`src/rtl/uart_rx_pkg.sv`:
```
// rtl/uart_rx_pkg.sv - shared constants and error-counter helper for the UART receive buffer
package uart_rx_pkg;

   localparam int DATA_WIDTH_DEF = 8;
   localparam int ERR_CNT_W      = 8;
   localparam logic [ERR_CNT_W-1:0] ERR_CNT_MAX = '1;

   // Clear takes priority, but an edge in the clearing cycle still counts once.
   function automatic logic [ERR_CNT_W-1:0] err_cnt_next(
      input logic [ERR_CNT_W-1:0] cnt,
      input logic                 rise,
      input logic                 clr
   );
      if (clr)
         return {{(ERR_CNT_W-1){1'b0}}, rise};
      else if (rise && (cnt != ERR_CNT_MAX))
         return cnt + 1'b1;
      else
         return cnt;
   endfunction

endpackage

```
`src/rtl/uart_rx_fifo_if.sv`:
```
// rtl/uart_rx_fifo_if.sv - RX FSM capture inputs and FWFT output stream of the receive buffer
interface uart_rx_fifo_if #(
   parameter int DATA_WIDTH = 8
);
   logic [DATA_WIDTH-1:0] p_data;
   logic                  data_valid;
   logic                  par_err;
   logic                  stop_err;
   logic [DATA_WIDTH-1:0] out_data;
   logic                  out_valid;
   logic                  out_ready;

   modport master (
      output p_data, data_valid, par_err, stop_err, out_ready,
      input  out_data, out_valid
   );

   modport slave (
      input  p_data, data_valid, par_err, stop_err, out_ready,
      output out_data, out_valid
   );
endinterface

```
`src/rtl/uart_rise_det.sv`:
```
// rtl/uart_rise_det.sv - registered rising-edge detector, one-cycle pulse per low-to-high transition
module uart_rise_det (
   input  logic clk,
   input  logic rst,
   input  logic din,
   output logic pulse
);
   logic din_q;

   always_ff @(posedge clk or negedge rst) begin
      if (!rst)
         din_q <= 1'b0;
      else
         din_q <= din;
   end

   assign pulse = din & ~din_q;
endmodule

```
`src/rtl/uart_rx_fifo.sv`:
```
// rtl/uart_rx_fifo.sv - UART RX frame capture into a FWFT FIFO with status and sticky overflow
// Define UART_RX_ERR_CNT_EN to build the parity/stop-error edge counters.
module uart_rx_fifo
   import uart_rx_pkg::*;
#(
   parameter  int DATA_WIDTH = DATA_WIDTH_DEF,
   parameter  int DEPTH      = 8,
   localparam int CNT_W      = $clog2(DEPTH) + 1
) (
   input  logic                 clk,
   input  logic                 rst,
   uart_rx_fifo_if.slave        bus,
   output logic                 fifo_full,
   output logic                 fifo_empty,
   output logic [CNT_W-1:0]     level,
   output logic                 overflow,
   input  logic                 clr_ovf,
   output logic [ERR_CNT_W-1:0] par_err_cnt,
   output logic [ERR_CNT_W-1:0] stop_err_cnt
);
   localparam int AW = $clog2(DEPTH);

   logic [AW:0]           wr_ptr;
   logic [AW:0]           rd_ptr;
   logic [DATA_WIDTH-1:0] mem [DEPTH];
   logic                  wr;
   logic                  rd;
   logic                  wr_ok;

   uart_rise_det u_dv_rise (
      .clk   (clk),
      .rst   (rst),
      .din   (bus.data_valid),
      .pulse (wr)
   );

   // MSB of each pointer is the wrap bit distinguishing full from empty.
   assign fifo_empty    = (wr_ptr == rd_ptr);
   assign fifo_full     = (wr_ptr[AW-1:0] == rd_ptr[AW-1:0]) && (wr_ptr[AW] != rd_ptr[AW]);
   assign level         = wr_ptr - rd_ptr;
   assign bus.out_valid = ~fifo_empty;
   assign bus.out_data  = mem[rd_ptr[AW-1:0]];
   assign rd            = bus.out_valid & bus.out_ready;
   assign wr_ok         = wr & (~fifo_full | rd);

   always_ff @(posedge clk or negedge rst) begin
      if (!rst) begin
         wr_ptr   <= '0;
         rd_ptr   <= '0;
         overflow <= 1'b0;
      end else begin
         if (wr_ok)
            wr_ptr <= wr_ptr + 1'b1;
         if (rd)
            rd_ptr <= rd_ptr + 1'b1;
         if (wr && !wr_ok)
            overflow <= 1'b1;
         else if (clr_ovf)
            overflow <= 1'b0;
      end
   end

   always_ff @(posedge clk or negedge rst) begin
      if (!rst) begin
         for (int i = 0; i < DEPTH; i++)
            mem[i] <= '0;
      end else if (wr_ok) begin
         mem[wr_ptr[AW-1:0]] <= bus.p_data;
      end
   end

`ifdef UART_RX_ERR_CNT_EN
   logic par_rise;
   logic stop_rise;

   uart_rise_det u_par_rise (
      .clk   (clk),
      .rst   (rst),
      .din   (bus.par_err),
      .pulse (par_rise)
   );

   uart_rise_det u_stop_rise (
      .clk   (clk),
      .rst   (rst),
      .din   (bus.stop_err),
      .pulse (stop_rise)
   );

   always_ff @(posedge clk or negedge rst) begin
      if (!rst) begin
         par_err_cnt  <= '0;
         stop_err_cnt <= '0;
      end else begin
         par_err_cnt  <= err_cnt_next(par_err_cnt, par_rise, clr_ovf);
         stop_err_cnt <= err_cnt_next(stop_err_cnt, stop_rise, clr_ovf);
      end
   end
`else
   logic unused_err;
   assign unused_err   = bus.par_err ^ bus.stop_err;
   assign par_err_cnt  = '0;
   assign stop_err_cnt = '0;
`endif

endmodule

```
`src/flat_wrapper.sv`:
```
// flat-port wrapper written by rule: the top's interface ports become plain ports
module uart_rx_fifo_flat import uart_rx_pkg::*;
#(
   parameter  int DATA_WIDTH = DATA_WIDTH_DEF,
   parameter  int DEPTH      = 8,
   localparam int CNT_W      = $clog2(DEPTH) + 1
)
  (clk, rst, fifo_full, fifo_empty, level, overflow, clr_ovf, par_err_cnt, stop_err_cnt, bus_p_data, bus_data_valid, bus_par_err, bus_stop_err, bus_out_ready, bus_out_data, bus_out_valid);
  uart_rx_fifo_if #(.DATA_WIDTH(DATA_WIDTH)) bus_i ();
  input  logic clk;
  input  logic rst;
  output logic fifo_full;
  output logic fifo_empty;
  output logic [CNT_W-1:0] level;
  output logic overflow;
  input  logic clr_ovf;
  output logic [ERR_CNT_W-1:0] par_err_cnt;
  output logic [ERR_CNT_W-1:0] stop_err_cnt;
  input wire logic [$bits(bus_i.p_data)-1:0] bus_p_data;
  input wire logic [$bits(bus_i.data_valid)-1:0] bus_data_valid;
  input wire logic [$bits(bus_i.par_err)-1:0] bus_par_err;
  input wire logic [$bits(bus_i.stop_err)-1:0] bus_stop_err;
  input wire logic [$bits(bus_i.out_ready)-1:0] bus_out_ready;
  output wire logic [$bits(bus_i.out_data)-1:0] bus_out_data;
  output wire logic [$bits(bus_i.out_valid)-1:0] bus_out_valid;
  assign bus_i.p_data = bus_p_data;
  assign bus_i.data_valid = bus_data_valid;
  assign bus_i.par_err = bus_par_err;
  assign bus_i.stop_err = bus_stop_err;
  assign bus_i.out_ready = bus_out_ready;
  assign bus_out_data = bus_i.out_data;
  assign bus_out_valid = bus_i.out_valid;
  uart_rx_fifo #(.DATA_WIDTH(DATA_WIDTH), .DEPTH(DEPTH)) u_core (.clk(clk), .rst(rst), .bus(bus_i), .fifo_full(fifo_full), .fifo_empty(fifo_empty), .level(level), .overflow(overflow), .clr_ovf(clr_ovf), .par_err_cnt(par_err_cnt), .stop_err_cnt(stop_err_cnt));
endmodule
```
`config.mk`:
```
export PLATFORM = asap7
export DESIGN_NAME = uart_rx_fifo_flat
export DESIGN_NICKNAME = d
export VERILOG_FILES = /design/src/rtl/uart_rx_pkg.sv /design/src/rtl/uart_rx_fifo_if.sv /design/src/rtl/uart_rise_det.sv /design/src/rtl/uart_rx_fifo.sv /design/src/flat_wrapper.sv
export SDC_FILE = /design/constraint.sdc
export NUM_CORES = 1
export LEC_CHECK = 0
export BUFFER_PORTS_ARGS = -buffer_cell BUFx4_ASAP7_75t_R
export CAP_MARGIN = 0
export CELL_PAD_IN_SITES_DETAIL_PLACEMENT = 1
export CELL_PAD_IN_SITES_GLOBAL_PLACEMENT = 1
export CORE_MARGIN = 1.2
export CORE_UTILIZATION = 48
export CORNER = WC
export DETAILED_ROUTE_END_ITERATION = 8
export PLACE_DENSITY_LB_ADDON = 0.05
export SYNTH_ARGS = -nofsm -noshare
export SYNTH_HDL_FRONTEND = slang
export SYNTH_SLANG_ARGS = --single-unit
```
`constraint.sdc`:
```
# times in ps, capacitances in fF
create_clock -name clk -period 480 [get_ports clk]
set_input_delay 48 -clock clk [delete_from_list [all_inputs] [get_ports clk]]
set_output_delay 48 -clock clk [all_outputs]
set_load 0.5 [all_outputs]
```
After elaboration in Yosys (flattened, before gate mapping)
Index checks and enable logic that the tools add are counted.
{ "totals": {"reg_bits": 74, "latch_bits": 0, "ram_bits": 0, "romBits": 0, "in_bits": 15, "wordCells": 43, "mem_count": 0} }
{ "op_classes": {"n_addsub": 3, "mul": 0, "div_mod_pow": 0, "order_cmp": 3, "n_eq_ne": 3, "n_shift": 0, "mux": 8, "bitwise": 9, "n_reduce_logical": 5} }
{ "op_table": {"columns": ["cell", "count"], "rows": [
  ["64-bit bitwise mux", 1],
  ["8-bit binary-select mux with 3-bit select", 1],
  ["8-bit demux with 3-bit select", 1],
  ["8-bit two-way mux", 3],
  ["4-bit by 1-bit adder with 4-bit output, second input constant", 2],
  ["4-bit greater-or-equal comparator, second input constant", 2],
  ["3-bit NOT with 4-bit output", 2],
  ["4-bit equality test", 1],
  ["4-bit by 1-bit < comparator with 1-bit output, second input constant", 1],
  ["4-bit subtractor", 1],
  ["1-bit bitwise AND", 3],
  ["3-bit equality test", 1],
  ["1-bit logical AND", 3],
  ["1-bit NOT", 3],
  ["1-bit two-way mux", 2],
  ["2-bit nonzero test", 1],
  ["1-bit logical NOT", 1],
  ["1-bit != test", 1],
  ["1-bit bitwise OR", 1]
]} }

Depth between registers and ports, before layout
Gate-level depths: netlist of the first run.
{ "depth": {"word_depth": 8, "mapped_depth": 8, "mapped_depth_nobuf": 5} }

Modules after synthesis
From an unflattened synthesis of the first run, not the netlist that was laid out.
{ "hier_totals": {"hier_cells": 469, "hier_area_um2": 63.336} }
{ "modules_own_cells": {"columns": ["mod", "n_inst", "cells_each", "area_per_inst_um2"], "rows": [
  ["uart_rx_fifo", 1, 466, 62.767],
  ["uart_rise_det", 1, 3, 0.569]
]} }

Worst setup path before layout of the first run
Ideal clock, no wire load.
{ "synth_timing": {"path_kind": "flip-flop to flip-flop", "startpoint": "reg u_core.wr_ptr[1]", "endpoint": "reg u_core.mem[48] (netlist bit)", "setup_time_ps": 34.0, "arrival_time_ps": 416.5, "t_required_ps": 446.0, "slack_ps": 29.5, "stages_incl_launch_ff": 8, "path_buffers": 3, "cell_sequence": "DFFASRHQNx1 -> BUFx2 -> XOR2x2 -> OR5x1 -> BUFx6f -> BUFx12f -> NAND2x2 -> AO21x2"} }
{ "synth_via": {"elab_chain_cells": 6} }
{ "synth_rtl": {"columns": ["element", "line_no", "source"], "rows": [
  ["from (decl)", "uart_rx_fifo.sv:23", "logic [AW:0] wr_ptr;"],
  ["from (signal assigned)", "uart_rx_fifo.sv:53", "wr_ptr <= wr_ptr + 1'b1;"],
  ["3-bit NOT with 4-bit output (implied by the code)", "uart_rx_fifo.sv:68", "mem[wr_ptr[AW-1:0]] <= bus.p_data;"],
  ["4-bit greater-or-equal comparator (implied by the code) or 4-bit by 1-bit < comparator with 1-bit output (tied branches)", "uart_rx_fifo.sv:68", null],
  ["1-bit logical AND (implied by the code)", "uart_rx_fifo.sv:68", null],
  ["8-bit two-way mux (implied by the code)", "uart_rx_fifo.sv:68", null],
  ["8-bit demux with 3-bit select", "uart_rx_fifo.sv:68", null],
  ["64-bit bitwise mux", "uart_rx_fifo.sv:68", null],
  ["to (signal, indexed assignment)", "uart_rx_fifo.sv:68", null],
  ["to (decl)", "uart_rx_fifo.sv:25", "logic [DATA_WIDTH-1:0] mem [DEPTH];"]
]} }
Parallel ways exist; a longest one is shown, timed or not.
A chain may end at the register's enable or synchronous reset.

Final worst setup path of the first run
{ "layout_timing": {"startpoint": "reg u_core.rd_ptr[0]", "endpoint": "out bus_out_data[2]"} }
{ "layout_via": {"elab_chain_cells": 4} }
{ "layout_rtl": {"columns": ["element", "line_no", "source"], "rows": [
  ["from (decl)", "uart_rx_fifo.sv:24", "logic [AW:0] rd_ptr;"],
  ["from (signal assigned)", "uart_rx_fifo.sv:55", "rd_ptr <= rd_ptr + 1'b1;"],
  ["3-bit NOT with 4-bit output (implied by the code)", "uart_rx_fifo.sv:42", "assign bus.out_data = mem[rd_ptr[AW-1:0]];"],
  ["8-bit binary-select mux with 3-bit select", "uart_rx_fifo.sv:42", null],
  ["8-bit two-way mux (implied by the code) (2 in a row)", "uart_rx_fifo.sv:42", null],
  ["to (decl)", "flat_wrapper.sv:24", "output wire logic [$bits(bus_i.out_data)-1:0] bus_out_data;"]
]} }
No other way between the ends. The select of a mux whose other input is x is not followed.

==> reports/summary.txt, run 1 <==
CP endpoint kind: output pin
DRC: 0
Final WL: 1650 microns
Clk pin slew, worst setup/hold paths: 40 ps
Clock Sink Count: 74
CP startpoint kind: register
Status: finished, violations left
Worst Setup SP: u_core.rd_ptr[0]$_DFFE_PN0P_
Most Used Layer, Global Route: M2
Arrival time worst endpoint: 466 ps
Cts bufs inserted: 9
Initial Util: 0.496
CTS tree: built
Tcrit/Tclk final: 1.07
Post-layout min period: 514 ps
Number of buffers added on ports: 28
Most frequent CP cell: BUFx3
Fraction of layout cells with a size suffix above 1: 0.305
Vias/cell: 7.24
Design area: 74.5 sq um
R2r worst-path depth: 7
Slowest stage delay, CP: 103 ps
Post-detail-place hpwl: 1020 microns
Pwr Density: 12500 nW/um^2
Distinct cells, synth: 33
CP Class: register to output pin
Failing checks: negative setup slack
WL M4: 175 microns
TritonRoute pass-1 iters: 3
Main flop type after synthesis: DFFASRHQNx1
Fill cell count: 968
Final WS setup: -34.1 ps
GR Layer Usage M4: 0.0241
Slowest CP cell: DFFASRHQNx1
H-Tree Depth: 3
Hold crit path type: primary input to async pin
Gr usage total: 0.0999
Grt M3 use: 0.200
Row cnt: 42
FMAX: 1.95 GHz
Least-Margin Pin Slew: 272 ps
Via count of the first global-routing pass: 4209
IO Pins: 47
Worst vdd ir: 0.00317 V
Area post-placement: 67.9 sq um
ANT nets after route: 0
Max-slew headroom: 0.151
Via count: 4815
Setup violators final: 21
Fin. max-slew vios: 0
GR Util M2: 0.238
Clock Skew: 7.86 ps
GRT overflow: 0
Max FO, Critical Path: 10
Fraction of registers with async set/reset: 1.00
RSZ-0062 raised after global routing: yes
Skew-Pair Late Insertion Delay: 95 ps
Max Buffers Root-to-Sink: 2
Yosys reg bits: 74
Antenna Cells: 0
Origin of the critical flop-to-flop path: u_core.rd_ptr[0]$_DFFE_PN0P_
Final net count: 593
Cell taking the most area after synthesis: DFFASRHQNx1
Final Hold Fails: 0
Post-Syn Area: 65.0 sq um
Critical-path cell list: BUFx3, INVx4, BUFx3, OA211x2, AO21x1, OA21x2, BUFx4
Die H: 14.0 microns
Root Driver: BUFx4
Ys Warns: 1
Die footprint: 197 sq um
M3 WL: 816 microns
LEAKAGE: 709 nW
Flop2flop setup slack: -5 ps
Max-cap violation count: 0
Seq/Total Area, Yosys: 0.432
Syn Area/Cell: 0.135 sq um
First-pass GRT wire length: 2390 microns
M2 wire length: 627 microns
P&R area growth vs syn: 14.7%
Synth cell count leaders: DFFASRHQNx1 (74), INVx1 (74), BUFx2 (39)
DRT iter0 DRCs: 116
Core area: 131 sq um
Leading post-synthesis cells by cell area: DFFASRHQNx1 (43%), AO32x1 (5.7%), INVx1 (5.0%), BUFx3 (4.7%), AND3x1 (4.6%)
Crit path capture: bus_out_data[2]
Avg WL per Cell: 2.48 microns
Die X-Extent: 14.0 microns
RR Endpoint: u_core.mem[46]$_DFFE_PN0P_
Gate Count Post-Synth: 481
Largest net degree at the start of global routing: 72
Routability cong.: 0.570
WP data required: 432 ps
Final hold slack: 0.0311 ps
Synth top area share: 0.432
[worst min-delay path by stage]
| stage | depth (start not counted) | endpoint | slack (ps) | startpoint |
|---|---|---|---|---|
| final | 1 | u_core.mem[5]$_DFFE_PN0P_ | 0.03 | rst |
| after CTS | 2 | u_core.mem[34]$_DFFE_PN0P_ | 4 | bus_p_data[2] |
| after detailed placement | 2 | u_core.overflow$_DFFE_PN0P_ | 71 | clr_ovf |
| after floorplan | 0 | u_core.mem[0]$_DFFE_PN0P_ | 20 | rst |
| after global placement | 2 | u_core.overflow$_DFFE_PN0P_ | 71 | clr_ovf |
| after global routing | 1 | u_core.mem[3]$_DFFE_PN0P_ | 1 | rst |
[routing by layer]
| layer | vias up | share of wire |
|---|---|---|
| M1 | 1678 | - |
| M5 | 0 | 0.019 |
| M4 | 31 | 0.11 |
| M7 | - | 0 |
| M3 | 366 | 0.49 |
| M2 | 2740 | 0.38 |
| M6 | 0 | 0 |
[stage by stage]
| step | std cells | TNS (ps) | util | total power [mW] | setup slack (ps) |
|---|---|---|---|---|---|
| after detailed placement | 616 | 0 | 0.518 | 0.751 | 16.8 |
| final | 665 | -362 | 0.569 | 0.930 | -34.1 |
| after floorplan | 569 | 0 | - | 0.700 | 29.5 |
| after global placement | 616 | 0 | 0.518 | 0.744 | 22.2 |
| after CTS | 652 | -396 | 0.552 | 0.899 | -35.9 |
| after global routing | 665 | -701 | 0.569 | 0.964 | -49.7 |
[worst max-delay path: cells and delay by family, from the launching register on]
family / cells / cell delay, ps
compound gates: 3 / 136
buf+inv: 4 / 129
flops: 1 / 103
[kinds of logic after synthesis]
logic type,count (synthesis),synth area share
and+or+nand+nor,115,0.163
DFF,74,0.432
buffers and inverters,157,0.170
adders and majority gates,2,0.00628
AOI/OAI and AO/OA,117,0.192
xor gates and xnor gates,14,0.0352
other,2,0.00135
[state kept, by name (all words and copies together), names as in the netlist]
name and cells:
u_core.mem 64, u_core.rd_ptr 4, u_core.wr_ptr 4, u_core.overflow 1, u_core.u_dv_rise.din_q 1
[area by class of cell]
cell class	count	area [sq um]	area share
Tap cell	84	2.45	0.0329
Clock inverter	2	0.175	0.00235
Timing Repair Buffer	77	8.38	0.112
Multi-Input combinational cell	249	26.3	0.353
Tie cell	90	3.94	0.0528
Sequential cell	74	28.1	0.376
Inverter	75	3.38	0.0454
Clock buffer	14	1.85	0.0248
[where the power goes]
part	switching [mW]	leakage, nW	internal [mW]
clock	0.0522	36.1	0.0580
combinational	0.239	501	0.299
sequential	0.0404	171	0.241
total	0.331	709	0.598
[cells in the final DEF, fill, tap and decap left out, drive strengths merged]
master	instances
FA	2
OA211	24
DFFASRHQN	74
TIELO	16
OAI21	1
OA21	26
AND4	2
NAND2	28
AND2	2
OAI22	1
AO32	32
INV	77
XOR2	3
AND3	34
XNOR2	11
OR5	3
AND5	3
OR3	25
OR4	6
NOR2	13
BUF	91
TIEHI	74
AOI21	1
AO21	32
[timing repair]
item                                    CTS  global route
endpoints found under the setup margin   13            78
hold endpoints to repair                  3             1
setup buffers                            13             9
gates cloned                              2             4
hold buffers                              5             1
resized for setup                        26            28
pin swaps                                22            18
Note: power is estimated with default switching activity, not from simulation.
==> run 2, diff against run 1 <==
==> constraint.sdc (replaced) <==
# times in ps, capacitances in fF
create_clock -name clk -period 480 [get_ports clk]
set_input_delay 72 -clock clk [delete_from_list [all_inputs] [get_ports clk]]
set_output_delay 72 -clock clk [all_outputs]
set_load 0.5 [all_outputs]
==> run 2 against run 1 <==
The run still ends with negative setup slack unresolved; core utilization down 1.3 points; register-to-register slack gained 21 ps; first-iteration DRC count shrank 9.5%; sequential share of layout area grew 0.87 points; worst setup slack got worse by 23 ps; global-route usage fell by 0.25 points; power fell by 3.0%; design area is 2.3% lower; sequential power about the same; largest cell class unchanged.
==> reports/summary.txt, run 2 (synthesis results as in run 1) <==
Buffer and inverter count on the worst path: 3
CP endpoint kind: output pin
Max reg flops: 64
M3 WL: 808 microns
Vias/cell: 7.15
Core area: 131 sq um
Delay-heaviest family, CP: buffers and inverters
Max-cap violation count: 0
Die H: 14.0 microns
R2r worst-path depth: 7
Final core occ: 0.556
Most frequent cells in the layout: DFFASRHQNx1 (74), TIEHIx1 (74), INVx1 (72), AND3x1 (34), AO32x1 (32)
Top flop regs: u_core.mem (64), u_core.rd_ptr (4), u_core.wr_ptr (4)
H-Tree Depth: 3
Final WL: 1560 microns
Largest net degree at the start of global routing: 55
Area post-placement: 68.9 sq um
Setup violators final: 13
TritonRoute pass-1 iters: 4
ANT nets after route: 0
Cts bufs inserted: 9
FMAX: 1.86 GHz
Root Driver: BUFx4
Final net count: 584
Crit path capture: bus_out_data[7]
Pre-CTS setup slack: 1.68 ps
Max FO, Critical Path: 9
Final WS setup: -56.8 ps
IO Pins: 47
WL M4: 155 microns
Tcrit/Tclk final: 1.12
Die footprint: 197 sq um
Via count of the first global-routing pass: 4289
Fraction of layout cells with a size suffix above 1: 0.292
Routability cong.: 0.564
Slowest stage delay, CP: 105 ps
Post-layout min period: 537 ps
M2 wire length: 552 microns
Post-detail-place hpwl: 1040 microns
CP Class: register to output pin
RSZ-0062 raised after global routing: yes
Most frequent CP cell: BUFx6f
Stages on worst setup path: 7
Failing checks: negative setup slack
Via count: 4690
First-pass GRT wire length: 2350 microns
CTS tree: built
Critical-path cell list: BUFx6f, BUFx6f, NAND2x1, OA211x2, OR3x1, OA21x2, BUFx4
Gr usage total: 0.0975
Flop2flop setup slack: 15 ps
Fin. max-slew vios: 0
Hold crit path type: primary input to async pin
DRC: 0
WP data required: 408 ps
P&R area growth vs syn: 12.1%
Clock Skew: 5.76 ps
Origin of the critical flop-to-flop path: u_core.rd_ptr[1]$_DFFE_PN0P_
Clk pin slew, worst setup/hold paths: 35 ps
Design area: 72.9 sq um
Arrival time worst endpoint: 465 ps
Least-Margin Pin Slew: 230 ps
Top sig layer: M5
Number of buffers added on ports: 28
Row cnt: 42
Slowest CP cell: DFFASRHQNx1
DRT iter0 DRCs: 105
Max Buffers Root-to-Sink: 2
Pwr Density: 12400 nW/um^2
Initial Util: 0.496
Total power: 0.902 mW
Worst Setup SP: u_core.rd_ptr[0]$_DFFE_PN0P_
Status: finished, violations left
Avg WL per Cell: 2.38 microns
CP startpoint kind: register
Skew-Pair Late Insertion Delay: 93 ps
LEAKAGE: 666 nW
Max-slew headroom: 0.280
Final Hold Fails: 0
Worst vdd ir: 0.00302 V
Antenna Cells: 0
Clock Sink Count: 74
Final hold slack: 7.33 ps
RR Endpoint: u_core.mem[51]$_DFFE_PN0P_
Top reg by flops: u_core.mem
Die X-Extent: 14.0 microns
GRT overflow: 0
[run 2: per-layer routing]
layer	GRT usage	vias to the layer above
M7	0	-
M6	0	0
M5	0.0313	0
M4	0.0188	35
M3	0.205	286
M2	0.218	2709
M1	-	1660
[run 2: final cells by class]
cell class / instances / area, sq um
fillers: 941 / 58.2
multi-input cells: 249 / 26.0
repair buffers: 68 / 7.22
flip-flops and latches: 74 / 28.1
clock inverters: 3 / 0.233
tie cells: 90 / 3.94
clock buffers: 13 / 1.57
well taps: 84 / 2.45
inverters: 75 / 3.35
[run 2: worst reg2reg max path, stage delays in order (launching register included)]
cell         delay (ps)
DFFASRHQNx1          98
BUFx6f               41
BUFx6f               30
XOR2x2               41
OR5x2               116
BUFx6f               59
AND3x1               39
AO21x2               38
[run 2: worst min path at each step]
| stage | end | slack, ps |
|---|---|---|
| floorplan | u_core.mem[0]$_DFFE_PN0P_ | 44 |
| global placement | u_core.overflow$_DFFE_PN0P_ | 84 |
| detailed placement | u_core.overflow$_DFFE_PN0P_ | 88 |
| CTS | u_core.overflow$_DFFE_PN0P_ | 12 |
| global route | u_core.mem[5]$_DFFE_PN0P_ | 7 |
| finish | u_core.mem[5]$_DFFE_PN0P_ | 7 |
[run 2: timing repair]
item                                    4_1_cts  5_1_grt
gates cloned                                  0        2
hold endpoints to repair                      2        0
pin swaps                                     8        2
endpoints found under the setup margin       28       59
hold buffers                                  2        0
gates resized for setup                      17       20
setup buffers                                 9        2
[run 2: per-stage QoR]
| stage | std cells | TNS [ps] |
|---|---|---|
| final | 656 | -509 |
| after global placement | 626 | 0 |
| after CTS | 652 | -577 |
| after floorplan | 569 | 0 |
| after detailed placement | 626 | 0 |
| after global routing | 656 | -793 |
[run 2: power breakdown]
part	switching, mW	total [mW]	internal (mW)
sequential	0.0387	0.279	0.241
clock	0.0514	0.101	0.0492
combinational	0.232	0.522	0.290
